===== config.mk =====
export PLATFORM = asap7
export DESIGN_NAME = sqrt_arbiter
export DESIGN_NICKNAME = d
export VERILOG_FILES = /design/src/rtl/sqrt_arb_pkg.sv /design/src/rtl/sqrt_arbiter_rr.sv /design/src/rtl/sqrt_arbiter.sv
export SDC_FILE = /design/constraint.sdc
export NUM_CORES = 1
export LEC_CHECK = 0
export ABC_AREA = 1
export ABC_CLOCK_PERIOD_IN_PS = 1060
export BUFFER_PORTS_ARGS = -buffer_cell BUFx2_ASAP7_75t_R
export CORE_UTILIZATION = 45
export CORNER = TC
export CTS_CLUSTER_DIAMETER = 20
export DETAILED_ROUTE_END_ITERATION = 8
export PLACE_DENSITY = 0.74
export SETUP_SLACK_MARGIN = 30.0
export SLEW_MARGIN = 25
export SYNTH_ARGS = -nofsm -noshare
export SYNTH_HDL_FRONTEND = slang
export SYNTH_SLANG_ARGS = --single-unit

===== constraint.sdc =====
# times in ps, capacitances in fF
create_clock -name clk -period 1060 [get_ports clk]
set_input_delay 159 -clock clk [delete_from_list [all_inputs] [get_ports clk]]
set_output_delay 159 -clock clk [all_outputs]
set_load 1 [all_outputs]

===== src/rtl/sqrt_arb_pkg.sv =====
`default_nettype none
// ============================================================================
// Module      : sqrt_arb_pkg
// Description : Shared types, default widths and round-robin helper for the
//               square-root arbiter.
// Revision    : 1.0
// ============================================================================
package sqrt_arb_pkg;

    typedef enum logic [1:0] {
        IDLE  = 2'd0,
        ISSUE = 2'd1,
        WAIT  = 2'd2,
        RESP  = 2'd3
    } arb_state_t;

    localparam int C_DEF_N_REQ          = 4;
    localparam int C_DEF_INT_WIDTH      = 8;
    localparam int C_DEF_FRAC_WIDTH     = 8;
    localparam int C_DEF_TIMEOUT_CYCLES = 64;

    // Index reached by stepping offset positions from base around a ring of n.
    function automatic int unsigned rr_index(input int unsigned base,
                                             input int unsigned offset,
                                             input int unsigned n);
        return (base + offset) % n;
    endfunction

endpackage
`default_nettype wire


===== src/rtl/sqrt_arbiter_rr.sv =====
`default_nettype none
// ============================================================================
// Module      : rr_arbiter
// Description : Combinational round-robin grant starting the search at ptr.
// Revision    : 1.0
// ============================================================================
module rr_arbiter
    import sqrt_arb_pkg::*;
#(
    parameter int N_REQ = C_DEF_N_REQ,
    parameter int IDX_W = $clog2(N_REQ)
) (
    input  logic [N_REQ-1:0] req_valid,
    input  logic [IDX_W-1:0] ptr,
    input  logic             enable,
    output logic [N_REQ-1:0] grant,
    output logic [IDX_W-1:0] grant_idx
);

    logic [N_REQ-1:0] w_rot;
    logic             w_found;

    // Rotating the doubled vector puts requester ptr at bit 0.
    assign w_rot = N_REQ'({req_valid, req_valid} >> ptr);

    always_comb begin
        w_found   = 1'b0;
        grant_idx = '0;
        for (int j = 0; j < N_REQ; j++) begin
            if (!w_found && w_rot[j]) begin
                w_found   = 1'b1;
                grant_idx = IDX_W'(rr_index(32'(ptr), 32'(j), N_REQ));
            end
        end
    end

    assign grant = (enable && w_found) ? (N_REQ'(1) << grant_idx) : '0;

endmodule
`default_nettype wire


===== src/rtl/sqrt_arbiter.sv =====
`default_nettype none
// ============================================================================
// Module      : sqrt_arbiter
// Description : Shares one square-root core between N_REQ requesters, one
//               transaction in flight. Optional watchdog: SQRT_ARB_TIMEOUT_EN.
// Revision    : 1.0
// ============================================================================
module sqrt_arbiter
    import sqrt_arb_pkg::*;
#(
    parameter int N_REQ          = C_DEF_N_REQ,
    parameter int INT_WIDTH      = C_DEF_INT_WIDTH,
    parameter int FRAC_WIDTH     = C_DEF_FRAC_WIDTH,
    parameter int TIMEOUT_CYCLES = C_DEF_TIMEOUT_CYCLES
) (
    input  logic                                      clk,
    input  logic                                      rst_n,
    input  logic [N_REQ-1:0]                          req_valid,
    output logic [N_REQ-1:0]                          req_ready,
    input  logic [N_REQ*(INT_WIDTH+FRAC_WIDTH)-1:0]   req_x,
    output logic                                      core_start,
    output logic [INT_WIDTH+FRAC_WIDTH-1:0]           core_x,
    input  logic [INT_WIDTH+FRAC_WIDTH-1:0]           core_sqrt,
    input  logic                                      core_busy,
    input  logic                                      core_valid,
    output logic                                      resp_valid,
    input  logic                                      resp_ready,
    output logic [$clog2(N_REQ)-1:0]                  resp_id,
    output logic [INT_WIDTH+FRAC_WIDTH-1:0]           resp_sqrt,
    output logic                                      resp_err
);

    localparam int C_W   = INT_WIDTH + FRAC_WIDTH;
    localparam int C_IDW = $clog2(N_REQ);

    if (N_REQ < 2 || N_REQ > 16) begin : g_bad_n_req
        $error("sqrt_arbiter: N_REQ must be within 2..16");
    end
    if (TIMEOUT_CYCLES < 1) begin : g_bad_timeout
        $error("sqrt_arbiter: TIMEOUT_CYCLES must be at least 1");
    end

    arb_state_t       r_state;
    logic [C_IDW-1:0] r_ptr;
    logic [C_IDW-1:0] r_id;
    logic [C_W-1:0]   r_x;
    logic [C_W-1:0]   r_sqrt;
    logic [N_REQ-1:0] w_grant;
    logic [C_IDW-1:0] w_grant_idx;
    logic             w_arb_en;
    logic             w_core_idle;
    logic             w_tmo_hit;

    // Gating with rst_n keeps every grant low while reset is held.
    assign w_arb_en = rst_n && (r_state == IDLE);

    rr_arbiter #(
        .N_REQ (N_REQ)
    ) u_rr_arbiter (
        .req_valid (req_valid),
        .ptr       (r_ptr),
        .enable    (w_arb_en),
        .grant     (w_grant),
        .grant_idx (w_grant_idx)
    );

    assign req_ready   = w_grant;
    assign w_core_idle = !core_busy && !core_valid;
    assign core_start  = (r_state == ISSUE) && w_core_idle;
    assign core_x      = r_x;
    assign resp_valid  = (r_state == RESP);
    assign resp_id     = r_id;
    assign resp_sqrt   = r_sqrt;

`ifdef SQRT_ARB_TIMEOUT_EN
    localparam int C_TW = $clog2(TIMEOUT_CYCLES + 1);

    logic [C_TW-1:0] r_tmo;
    logic            r_err;

    assign w_tmo_hit = (r_tmo == C_TW'(TIMEOUT_CYCLES - 1)) && !core_valid;
    assign resp_err  = r_err;

    always_ff @(posedge clk or negedge rst_n) begin
        if (!rst_n) begin
            r_tmo <= '0;
            r_err <= 1'b0;
        end else if (r_state != WAIT) begin
            r_tmo <= '0;
        end else if (core_valid) begin
            r_err <= 1'b0;
        end else if (w_tmo_hit) begin
            r_err <= 1'b1;
        end else begin
            r_tmo <= r_tmo + C_TW'(1);
        end
    end
`else
    assign w_tmo_hit = 1'b0;
    assign resp_err  = 1'b0;
`endif

    always_ff @(posedge clk or negedge rst_n) begin
        if (!rst_n) begin
            r_state <= IDLE;
            r_ptr   <= '0;
            r_id    <= '0;
            r_x     <= '0;
            r_sqrt  <= '0;
        end else begin
            case (r_state)
                IDLE: begin
                    if (|w_grant) begin
                        r_x     <= req_x[int'(w_grant_idx)*C_W +: C_W];
                        r_id    <= w_grant_idx;
                        r_ptr   <= C_IDW'(rr_index(32'(w_grant_idx), 1, N_REQ));
                        r_state <= ISSUE;
                    end
                end
                // Stale core activity must drain before a new start.
                ISSUE: begin
                    if (w_core_idle) begin
                        r_state <= WAIT;
                    end
                end
                WAIT: begin
                    if (core_valid) begin
                        r_sqrt  <= core_sqrt;
                        r_state <= RESP;
                    end else if (w_tmo_hit) begin
                        r_sqrt  <= '0;
                        r_state <= RESP;
                    end
                end
                RESP: begin
                    if (resp_ready) begin
                        r_state <= IDLE;
                    end
                end
                default: r_state <= IDLE;
            endcase
        end
    end

endmodule
`default_nettype wire


# [Word level (Yosys, flattened, before mapping)]
# Cells that the tools add are included.
[totals] word_cells=51 input_bits=89 reg_bits=38 output_inout_bits=41
[classes] eq_ne=7 n_reduce_logical=17 n_mux=15 n_shift=3 addsub=4
[op_table] operator="variable part select 64 x 7 -> 16 bit" n=1
[op_table] operator="2-to-1 mux 16 bit" n=1
[op_table] operator="2-to-1 mux 2 bit" n=8
[op_table] operator="case mux 2 bit (4 select lines)" n=1
[op_table] operator="right shift 8 x 2 -> 4 bit" n=1
[op_table] operator="logical AND 1 bit" n=7
[op_table] operator="logical NOT 1 bit" n=5
[op_table] operator="adder 2 x 1 -> 2 bit (second input constant)" n=2
[op_table] operator="adder 2 bit (second input constant)" n=2
[op_table] operator="equality test 2 bit (second input constant)" n=2
[op_table] operator="2-to-1 mux 1 bit" n=4
[op_table] operator="2-to-1 mux 4 bit" n=1
[op_table] operator="!= test 2 x 1 -> 1 bit (second input constant)" n=2
[op_table] operator="!= test 2 bit (second input constant)" n=2
[op_table] operator="AND reduction 2 bit" n=2
[op_table] operator="AND reduction 4 bit" n=1
[op_table] operator="OR reduction 4 bit" n=1
[op_table] operator="left shift 1 x 2 -> 4 bit (first input constant)" n=1
[op_table] operator="equality test 2 x 1 -> 1 bit (second input constant)" n=1
[op_table] operator="logical NOT 2 bit" n=1

# [Logic depth before layout (Yosys ltp)]
# Gate-level depths: netlist of run 1.
[logic_depth] depth_word=16 ltp_mapped=14 depth_no_buf=12

# [Hierarchy]
# A second synthesis of run 1 with hierarchy kept.
[hier_totals] cells_unflattened=383 hier_area_um2=48.683
[by_module_without_submodules] mod="sqrt_arbiter" cells_each=308 seq_area_each_um2=14.405 area_per_inst_um2=40.212 instances=1
[by_module_without_submodules] mod="rr_arbiter" cells_each=75 seq_area_each_um2=0.000 area_per_inst_um2=8.471 instances=1

# [Worst setup path before layout of run 1]
# No wires, ideal clock.
[synth_timing] path_kind="input port to output port" startpoint="input req_valid[1]" endpoint="output req_ready[1]" t_required_ps=901.0 path_slack_ps=523.7 arrival_ps=377.3 path_stages=11 n_path_buf=1 cell_sequence="INVx1 NOR2x1 NOR2x1 NAND2x2 NOR2x2 NAND3x2 NAND2x2 BUFx4f AND2x4 NAND2x1 INVx1"
[synth_via] elab_chain_len=13 word_cells_on_any_way=18 cone_classes="2 x shift; 9 x mux; 7 x reduce/logical"
[synth_lines] element="start: declaration" line_no="sqrt_arbiter.sv:18" text="input logic [N_REQ-1:0] req_valid,"
[synth_lines] element="right shift 8 x 2 -> 4 bit (*)" line_no="sqrt_arbiter_rr.sv:24" text="assign w_rot = N_REQ'({req_valid, req_valid} >> ptr);"
[synth_lines] element="2-to-1 mux 1 bit" line_no="sqrt_arbiter_rr.sv:30" text="if (!w_found && w_rot[j]) begin"
[synth_lines] element="logical NOT 1 bit" line_no="sqrt_arbiter_rr.sv:30"
[synth_lines] element="logical AND 1 bit" line_no="sqrt_arbiter_rr.sv:30"
[synth_lines] element="2-to-1 mux 1 bit" line_no="sqrt_arbiter_rr.sv:30"
[synth_lines] element="logical NOT 1 bit" line_no="sqrt_arbiter_rr.sv:30"
[synth_lines] element="logical AND 1 bit" line_no="sqrt_arbiter_rr.sv:30"
[synth_lines] element="2-to-1 mux 1 bit" line_no="sqrt_arbiter_rr.sv:30"
[synth_lines] element="logical NOT 1 bit" line_no="sqrt_arbiter_rr.sv:30"
[synth_lines] element="logical AND 1 bit" line_no="sqrt_arbiter_rr.sv:30"
[synth_lines] element="2-to-1 mux 2 bit or 2-to-1 mux 1 bit (tied branches)" line_no="sqrt_arbiter_rr.sv:30"
[synth_lines] element="left shift 1 x 2 -> 4 bit or logical AND 1 bit (tied branches)" line_no="sqrt_arbiter_rr.sv:37" text="assign grant = (enable && w_found) ? (N_REQ'(1) << grant_idx) : '0;"
[synth_lines] element="2-to-1 mux 4 bit (*)" line_no="sqrt_arbiter_rr.sv:37"
[synth_lines] element="end: declaration" line_no="sqrt_arbiter.sv:19" text="output logic [N_REQ-1:0] req_ready,"
# Every way passes the cells marked *; elsewhere a longest branch is shown, timed or not.

# [Worst setup path in the final report of run 1]
[layout_timing] startpoint="register r_ptr[0]" endpoint="output req_ready[1]"
[layout_via] elab_chain_len=13 word_cells_on_any_way=21 cone_classes="3 x add/sub; 2 x shift; 9 x mux; 7 x reduce/logical"
[layout_lines] element="start: declaration" line_no="sqrt_arbiter.sv:44" text="logic [C_IDW-1:0] r_ptr;"
[layout_lines] element="start signal: assignment" line_no="sqrt_arbiter.sv:116" text="r_ptr <= C_IDW'(rr_index(32'(w_grant_idx), 1, N_REQ));"
[layout_lines] element="right shift 8 x 2 -> 4 bit" line_no="sqrt_arbiter_rr.sv:24"
[layout_lines] element="2-to-1 mux 1 bit" line_no="sqrt_arbiter_rr.sv:30"
[layout_lines] element="logical NOT 1 bit" line_no="sqrt_arbiter_rr.sv:30"
[layout_lines] element="logical AND 1 bit" line_no="sqrt_arbiter_rr.sv:30"
[layout_lines] element="2-to-1 mux 1 bit" line_no="sqrt_arbiter_rr.sv:30"
[layout_lines] element="logical NOT 1 bit" line_no="sqrt_arbiter_rr.sv:30"
[layout_lines] element="logical AND 1 bit" line_no="sqrt_arbiter_rr.sv:30"
[layout_lines] element="2-to-1 mux 1 bit" line_no="sqrt_arbiter_rr.sv:30"
[layout_lines] element="logical NOT 1 bit" line_no="sqrt_arbiter_rr.sv:30"
[layout_lines] element="logical AND 1 bit" line_no="sqrt_arbiter_rr.sv:30"
[layout_lines] element="2-to-1 mux 2 bit or 2-to-1 mux 1 bit (tied branches)" line_no="sqrt_arbiter_rr.sv:30"
[layout_lines] element="left shift 1 x 2 -> 4 bit or logical AND 1 bit (tied branches)" line_no="sqrt_arbiter_rr.sv:37"
[layout_lines] element="2-to-1 mux 4 bit (*)" line_no="sqrt_arbiter_rr.sv:37"
# Marks and branches as above.

==> results.ini, run 1 <==
[global_route]
grt_max_degree=41
use_m2_pct=18.57
grt.busiest_layer=M2
globalRoutem3Util_pct=16.11
grt_pass1_wl_um=1615
gr-total-overflow=0
grtUsageTotal_pct=8.235
globalRoutem4Util_pct=3.021
grt_pass1_vias=3610

[drt]
first_iter_violations=60
wl_um=989
dr.pass1.iters=2
routed-wl-m3_um=460
num_vias=3508
m4_length_um=113
wl_per_cell_um=1.648
antenna_left=0
vias_per_cell=5.847
wl_m2_um=358
route.detailed.drc=0

[die]
die_h_um=12.21
die_area_um2=149.0
fp.dieW_um=12.21
num_rows=37
initial_core_util_pct=46.22
ios=130
core-area_um2=101.4

[final_layout]
fillers=573
fin_cells=600
diodes=0
area_growth_pct=25.35
final_area_um2=58.76
layout_common_cells=BUFx2 (133), INVx1 (52), NOR2x1 (49)
drive_above_1_share_pct=36.69
final_nets=614
final_common_cell=BUFx2

[timing]
rsz0062_at_grt=no
setup_ws_ps=317.7
skew_ps=5.104
maxSlewViolCount=0
hold_viol_final=0
post-route-min-period_ps=742.3
setup_viol_count_final=0
timing.fmax_mhz=1347
relSlewSlack_pct=28.99
hold_slack_ps=68.26
setup_tns_ps=0
worst_pin_slew_ps=227.2
finalCritPeriodShare_pct=70.02

[power]
power_density_mw_per_mm2=6521
ir_drop_uv=1930
total_leakage_power_nw=38.81

[hold_path]
hold_class=reg -> reg

[yosys]
synth_area_leaders=DFFASRHQNx1 (31%), NOR2x1 (9.1%), NAND3x1 (8.9%), AOI21x1 (8.2%), AO21x1 (6.3%)
syn_area_per_cell_um2=0.1263
yosysTopAreaCell=DFFASRHQNx1
synth_area_um2=46.88
ys_seq_area_share_pct=30.73
synth_cells=371
synth_cell_types=34
synth_top_area_share_pct=30.73
ys_warn_count=1
ys_ff_latch=38

[placement]
io_buffers=128
hpwl_um=799.5
dp_cells=592
gp_congestion=0.5519
dpl_worst_slack_ps=372.1
dpl_cell_area_um2=58.07

[setup_path]
worst_path_max_delay_cell=DFFASRHQNx1
cp.arrival_ps=583
crit_path_end=req_ready[1]
endpoint_kind=output pin
crit_chain=NOR2x1, NOR2x1, NAND2x2, OAI21x1, NAND2x1, NAND2x2, NAND2x2, AND2x4, NAND2x1, INVx1, BUFx2
worstSetupPathType=reg -> out
worstPathRequired_ps=901
crit_start=r_ptr[0]
crit_top_cell=NAND2x2
r2r_slack_ps=517
reg2reg_depth=10
r2r_start=r_ptr[0]
critPathMaxStageDelay_ps=147
r2r-end=core_x[5]
start_kind=register
path_max_fanout=37

[clocking]
clk_latency_ps=54
clkSinkCount=38
htree_num_levels=2
cts_made_buffers=5
clockBufferDepth=2
cts_tree=done
ctsResizeCount=0
cts-root-buf=BUFx2
clk_pin_slew_worst_paths_ps=36
holdBufCountCts=0
cts_setup_buffers=0

[flow_run]
drv_cap=0

[status]
status=finished, final reports clean

==> worst min-delay path by stage <==
stage / cells after the start / start / slack (ps) / end
final: 3 / core_x[9] / 68 / core_x[9]
after global routing: 2 / resp_id[1] / 72 / resp_id[1]
after CTS: 3 / core_x[9] / 68 / core_x[9]
after detailed placement: 3 / core_x[9] / 70 / core_x[9]
after global placement: 3 / core_x[9] / 70 / core_x[9]
after floorplan: 3 / core_x[4] / 71 / core_x[4]
==> through the flow <==
step	util (%)	power [mW]
final	57.94	0.3832
after floorplan	-	0.3285
after CTS	57.94	0.3859
after detailed placement	57.26	0.3633
after global placement	56.83	0.3588
after global routing	57.94	0.4018
==> worst max-delay path: cells and delay by family, from the launching register on <==
kind	cells	cell delay [ps]
compound gates	1	11
buf+inv	2	29
flops	1	147
simple gates	8	323
==> power by group <==
| group | total, mW | switching, mW | internal, mW |
|---|---|---|---|
| logic | 0.266 | 0.159 | 0.108 |
| registers | 0.0938 | 0.0203 | 0.0736 |
| clock network | 0.0231 | 0.0144 | 0.00874 |
==> kinds of logic (layout without fill, tap and decap cells) <==
kind of cell              Yosys count  in the layout  synth area share [%]
and+or+nand+nor                   161            161                 37.76
DFF                                38             38                 30.73
buffers and inverters              80            198                 10.92
other                               2             39                0.1866
AOI/OAI and AO/OA                  89             89                 20.06
xor gates and xnor gates            1              1                0.3421
==> final cells by class <==
| class | count | area (um^2) | share of cell area [%] |
|---|---|---|---|
| multi-input cells | 251 | 27.26 | 46.40 |
| repair buffers | 131 | 9.769 | 16.63 |
| inverters | 59 | 2.770 | 4.715 |
| tie cells | 39 | 1.706 | 2.903 |
| flip-flops and latches | 38 | 14.41 | 24.52 |
| clock buffers | 6 | 0.5395 | 0.9181 |
| clock inverters | 2 | 0.1458 | 0.2481 |
| well taps | 74 | 2.158 | 3.672 |
==> flip-flops by register name (all words and copies together) (netlist names) <==
| name | flops |
|---|---|
| core_x | 16 |
| r_state | 2 |
| resp_id | 2 |
| r_ptr | 2 |
| resp_sqrt | 16 |
==> metal layers <==
layer  vias up  part of all wire (%)
M7           -                     0
M6           0                     0
M1        1426                     -
M5           0                   5.7
M4          68                    11
M3         203                    47
M2        1811                    36
==> cells in the mapped netlist <==
cell         number
NAND2x1          34
TIEHIx1           1
BUFx3             6
NOR2x2            6
NAND2x2          16
BUFx4f            2
BUFx2             9
BUFx12f           3
AO21x1           34
INVx3             1
NAND3x2           1
AND3x2            1
AND2x2            6
NOR3x1            2
XNOR2x2           1
OR2x2            12
OR3x1             2
AO21x2            1
AOI211x1          1
INVx2             4
OA21x2            2
INVx5             1
TIELOx1           1
NOR2x1           49
DFFASRHQNx1      38
AOI21x1          33
INVx4             1
AND3x1            4
AND2x4            1
NAND3x1          26
OAI21x1          18
BUFx6f            1
OR4x1             1
INVx1            52
Note: power is estimated with default switching activity, not from simulation.
==> run 2: changes to the inputs <==
- ABC_CLOCK_PERIOD_IN_PS: 1060 -> 728
- clock period: 1060 -> 728 ps (I/O delays scaled with it)
==> run 2 against run 1 <==
  * Combinational power grew 47%
  * Highest routed layer unchanged
  * Sequential cell count did not move
  * Sequential power rose by 46%
  * Largest power group unchanged
  * Register-to-register slack worse by 300 ps
  * Cell area grew 0.32%
  * First-iteration DRC count decreased by 3.3%
==> results.ini, run 2 (same netlist as run 1, synthesis figures left out) <==
[status]
status=finished, final reports clean

[power]
power_density_mw_per_mm2=9508
total_leakage_power_nw=39.10
ir_drop_uv=4206
finalPower_uw=560.5

[die]
fp.dieW_um=12.21
die_area_um2=149.0
ios=130
core-area_um2=101.4
die_h_um=12.21
initial_core_util_pct=46.22
num_rows=37

[setup_path]
worstPathRequired_ps=619
crit_top_cell=NOR2x1
critPathMaxStageDelay_ps=148
critical_path_buf_inv_count=1
start_kind=register
path_max_fanout=22
worst_path_max_delay_cell=DFFASRHQNx1
crit_chain=NOR2x1, NOR2x1, AND2x2, NAND2x1, AND3x2, NAND3x1, NOR2x1, BUFx2
crit_family=simple AND/OR/NAND/NOR gates
endpoint_kind=output pin
r2r_slack_ps=213
cp.arrival_ps=498
worstSetupPathType=reg -> out

[placement]
dpl_cell_area_um2=58.33
dpl_worst_slack_ps=187.3
dp_cells=595
gp_congestion=0.5427
hpwl_um=833.6
io_buffers=128

[timing]
skew_ps=6.043
timing.fmax_mhz=1647
post-route-min-period_ps=607.2
finalCritPeriodShare_pct=83.40
setup_ws_ps=120.8
setup_tns_ps=0
setup_viol_count_final=0
maxSlewViolCount=0
worst_pin_slew_ps=195.7
rsz0062_at_grt=no
relSlewSlack_pct=38.84
hold_viol_final=0
hold_slack_ps=66.02

[clocking]
holdBufCountCts=0
cts_made_buffers=5
cts_setup_buffers=0
htree_num_levels=2
clockBufferDepth=2
ctsResizeCount=0
cts_tree=done
clk_latency_ps=56
cts-root-buf=BUFx2
clkSinkCount=38
clk_pin_slew_worst_paths_ps=39

[final_layout]
final_core_utilization_pct=58.12
fin_cells=603
diodes=0
area_growth_pct=25.75
layout_common_cells=BUFx2 (133), INVx1 (52), NOR2x1 (49)
final_nets=617
final_area_um2=58.95
fillers=566
drive_above_1_share_pct=37.05
final_common_cell=BUFx2

[drt]
first_iter_violations=58
routed-wl-m3_um=475
wl_per_cell_um=1.705
wl_m2_um=367
m4_length_um=117
num_vias=3554
wl_um=1028
route.detailed.drc=0
antenna_left=0
dr.pass1.iters=2
vias_per_cell=5.894
top_layer=M5

[flow_run]
drv_cap=0

[global_route]
gr-total-overflow=0
grtUsageTotal_pct=8.573
grt_pass1_wl_um=1659
grt_max_degree=40
grt_pass1_vias=3644

[hold_path]
hold_class=in -> reg

-- run 2: cell types whose count changed in the layout (fill, tap and decap cells not counted), sizes merged --
cell / change
BUF: +2
INV: +1
-- run 2: area by class of cell --
type,instances,area [um^2],share of cell area [%]
inverters,59,2.770,4.699
clock buffers,5,0.3645,0.6184
well taps,74,2.158,3.661
flip-flops and latches,38,14.41,24.44
multi-input cells,251,27.26,46.25
tie cells,39,1.706,2.894
clock inverters,3,0.2479,0.4205
repair buffers,134,10.03,17.02
-- run 2: metal layers --
layer | vias to the layer above | global-route usage [%]
M2 | 1851 | 18.80
M4 | 72 | 3.288
M1 | 1432 | -
M6 | 0 | 0
M3 | 199 | 16.61
M7 | - | 0
M5 | 0 | 3.455
-- run 2: where the power goes --
group	total, mW	internal, mW	switching, mW
sequential	0.137	0.107	0.0295
combinational	0.392	0.157	0.236
clock	0.0317	0.00905	0.0227
total	0.560	0.273	0.288
-- run 2: path summary, 6_finish.rpt --
path / startpoint / end / depth (start not counted)
worst max-delay path: r_ptr[0] / req_ready[0] / 8
worst min-delay path: core_sqrt[1] / resp_sqrt[1] / 2
worst max register to register: r_ptr[0] / core_x[3] / 12
worst min register to register: core_x[9] / core_x[9] / 3
max in group asynchronous: rst_n / core_x[3] / 2
min in group asynchronous: rst_n / core_x[4] / 2
==> run 3: changes to the inputs <==
- ABC_CLOCK_PERIOD_IN_PS: 728 -> 510
- PLACE_DENSITY: 0.74 -> 0.76
- clock period: 728 -> 510 ps (I/O delays scaled with it)
==> run 3 against run 2 <==
  * Via count up 0.79%
  * Sequential power up 34%
  * Clock-buffer cell count up 2
  * Non-clock buffer count up 11
  * Cell count up 1.7%
  * Sequential cell count unchanged
  * Core utilization up 0.96 points
  * Worst hold slack worse by 28 ps
  * Total power up 49%
  * Sequential share of layout area down 0.40 points
  * First-iteration DRC count down 45%
  * Critical path depth up 3
==> results.ini, run 3 (same netlist as run 1, synthesis figures left out) <==
[clocking]
cts-root-buf=BUFx2
holdBufCountCts=0
clkSinkCount=38
clockBufferDepth=2
cts_made_buffers=5
htree_num_levels=2
clk_pin_slew_worst_paths_ps=35
cts_tree=done
clk_latency_ps=53

[die]
die_area_um2=149.0
ios=130
num_rows=37
initial_core_util_pct=46.22
core-area_um2=101.4
fp.dieW_um=12.21
die_h_um=12.21

[timing]
skew_ps=4.648
maxSlewViolCount=0
timing.fmax_mhz=2180
finalCritPeriodShare_pct=89.95
rsz0062_at_grt=no
setup_tns_ps=0
setup_viol_count_final=0
relSlewSlack_pct=58.75
post-route-min-period_ps=458.7
worst_pin_slew_ps=132.0
hold_viol_final=0

[drt]
wl_um=1039
antenna_left=0
first_iter_violations=32
route.detailed.drc=0
routed-wl-m3_um=488
m4_length_um=121
wl_per_cell_um=1.695
vias_per_cell=5.843
dr.pass1.iters=4
wl_m2_um=375
top_layer=M5
num_vias=3582

[final_layout]
layout_common_cells=BUFx2 (133), INVx1 (52), NOR2x1 (49)
fillers=573
final_nets=628
final_common_cell=BUFx2
drive_above_1_share_pct=38.22
area_growth_pct=27.84
diodes=0

[setup_path]
critPathMaxStageDelay_ps=61
crit_family=simple AND/OR/NAND/NOR gates
worst_path_max_delay_cell=DFFASRHQNx1
cp.arrival_ps=382
critical_path_buf_inv_count=3
worstSetupPathType=reg -> out
start_kind=register
cp.depth=11
reg2reg_depth=13
crit_chain=BUFx5, INVx4, NAND2x2, AOI21x1, NOR2x2, AO21x1, NOR2x2, NAND2x2, NAND2x2, NOR2x2, BUFx2
worstPathRequired_ps=434
path_max_fanout=16
endpoint_kind=output pin

[global_route]
grt_pass1_wl_um=1668
grt_max_degree=40
grt_pass1_vias=3616
gr-total-overflow=0
grtUsageTotal_pct=8.497

[placement]
hpwl_um=822.6
io_buffers=128
gp_congestion=0.5331

[hold_path]
holdPathStages=2
hold_class=in -> reg

[status]
status=finished, final reports clean

[power]
finalPower_uw=835.9
ir_drop_uv=5653
power_density_mw_per_mm2=13950
total_leakage_power_nw=40.00

[flow_run]
drv_cap=0

[run 3: cell types whose count changed in the layout (fill, tap and decap cells not counted)]
cell    previous run  this run
BUFx3              3        16
BUFx6f             3         0
BUFx10             0         2
INVx3              3         1
BUFx5              0         1
INVx5              2         1
[run 3: final timing paths]
kind                                   start           end  slack (ps)
worst max-delay path                r_ptr[0]  req_ready[2]          51
worst min-delay path            core_sqrt[7]  resp_sqrt[7]          38
worst max register to register      r_ptr[0]    core_x[12]          89
worst min register to register     core_x[9]     core_x[9]          68
max in group asynchronous              rst_n    core_x[11]         425
min in group asynchronous              rst_n     core_x[9]          55
[run 3: worst reg2reg max path: stages (launching register included)]
cell	delay, ps
DFFASRHQNx1	60
BUFx5	39
INVx4	21
NAND2x2	16
NAND2x1	16
NOR2x1	24
NOR2x2	23
NAND3x2	20
BUFx3	69
INVx3	58
OAI21x1	29
NAND2x1	14
AOI21x1	19
NAND2x2	10
[run 3: timing repair]
item / 4_1_cts / 5_1_grt
endpoints found under the setup margin: 2 / 4
pin swaps: 1 / 2
setup buffers: 3 / 8
resized for setup: 0 / 2
[run 3: power by group]
part           leakage, nW  internal (mW)  switching [mW]  total, mW
clock                0.955         0.0264          0.0286     0.0550
combinational         32.4          0.246           0.351      0.597
sequential            6.60          0.153          0.0311      0.184
total                 40.0          0.425           0.411      0.836
[run 3: cell type report]
type | count | area, um^2 | share of cell area (%)
Tap cell | 74 | 2.158 | 3.601
Sequential cell | 38 | 14.41 | 24.04
Clock buffer | 7 | 0.7727 | 1.290
Multi-Input combinational cell | 251 | 27.26 | 45.50
Tie cell | 39 | 1.706 | 2.847
Timing Repair Buffer | 145 | 10.85 | 18.10
Inverter | 59 | 2.770 | 4.623
[run 3: routing by layer]
metal | track usage (%) | vias to the layer above
M7 | 0 | -
M6 | 0 | 0
M5 | 2.460 | 0
M4 | 3.635 | 72
M3 | 16.79 | 207
M2 | 18.76 | 1849
M1 | - | 1454
[run 3: stage by stage]
step	instances	area [um^2]	hold slack (ps)	worst slack, ps	util [%]
2_1_floorplan	408	48.49	55.34	123.7	-
3_3_place_gp	595	58.16	69.96	77.22	57.35
3_5_place_dp	595	58.16	69.84	71.73	57.35
4_1_cts	605	59.19	36.20	34.26	58.37
5_1_grt	613	59.92	33.64	35.59	59.09
6_report	613	59.92	38.34	51.27	59.09
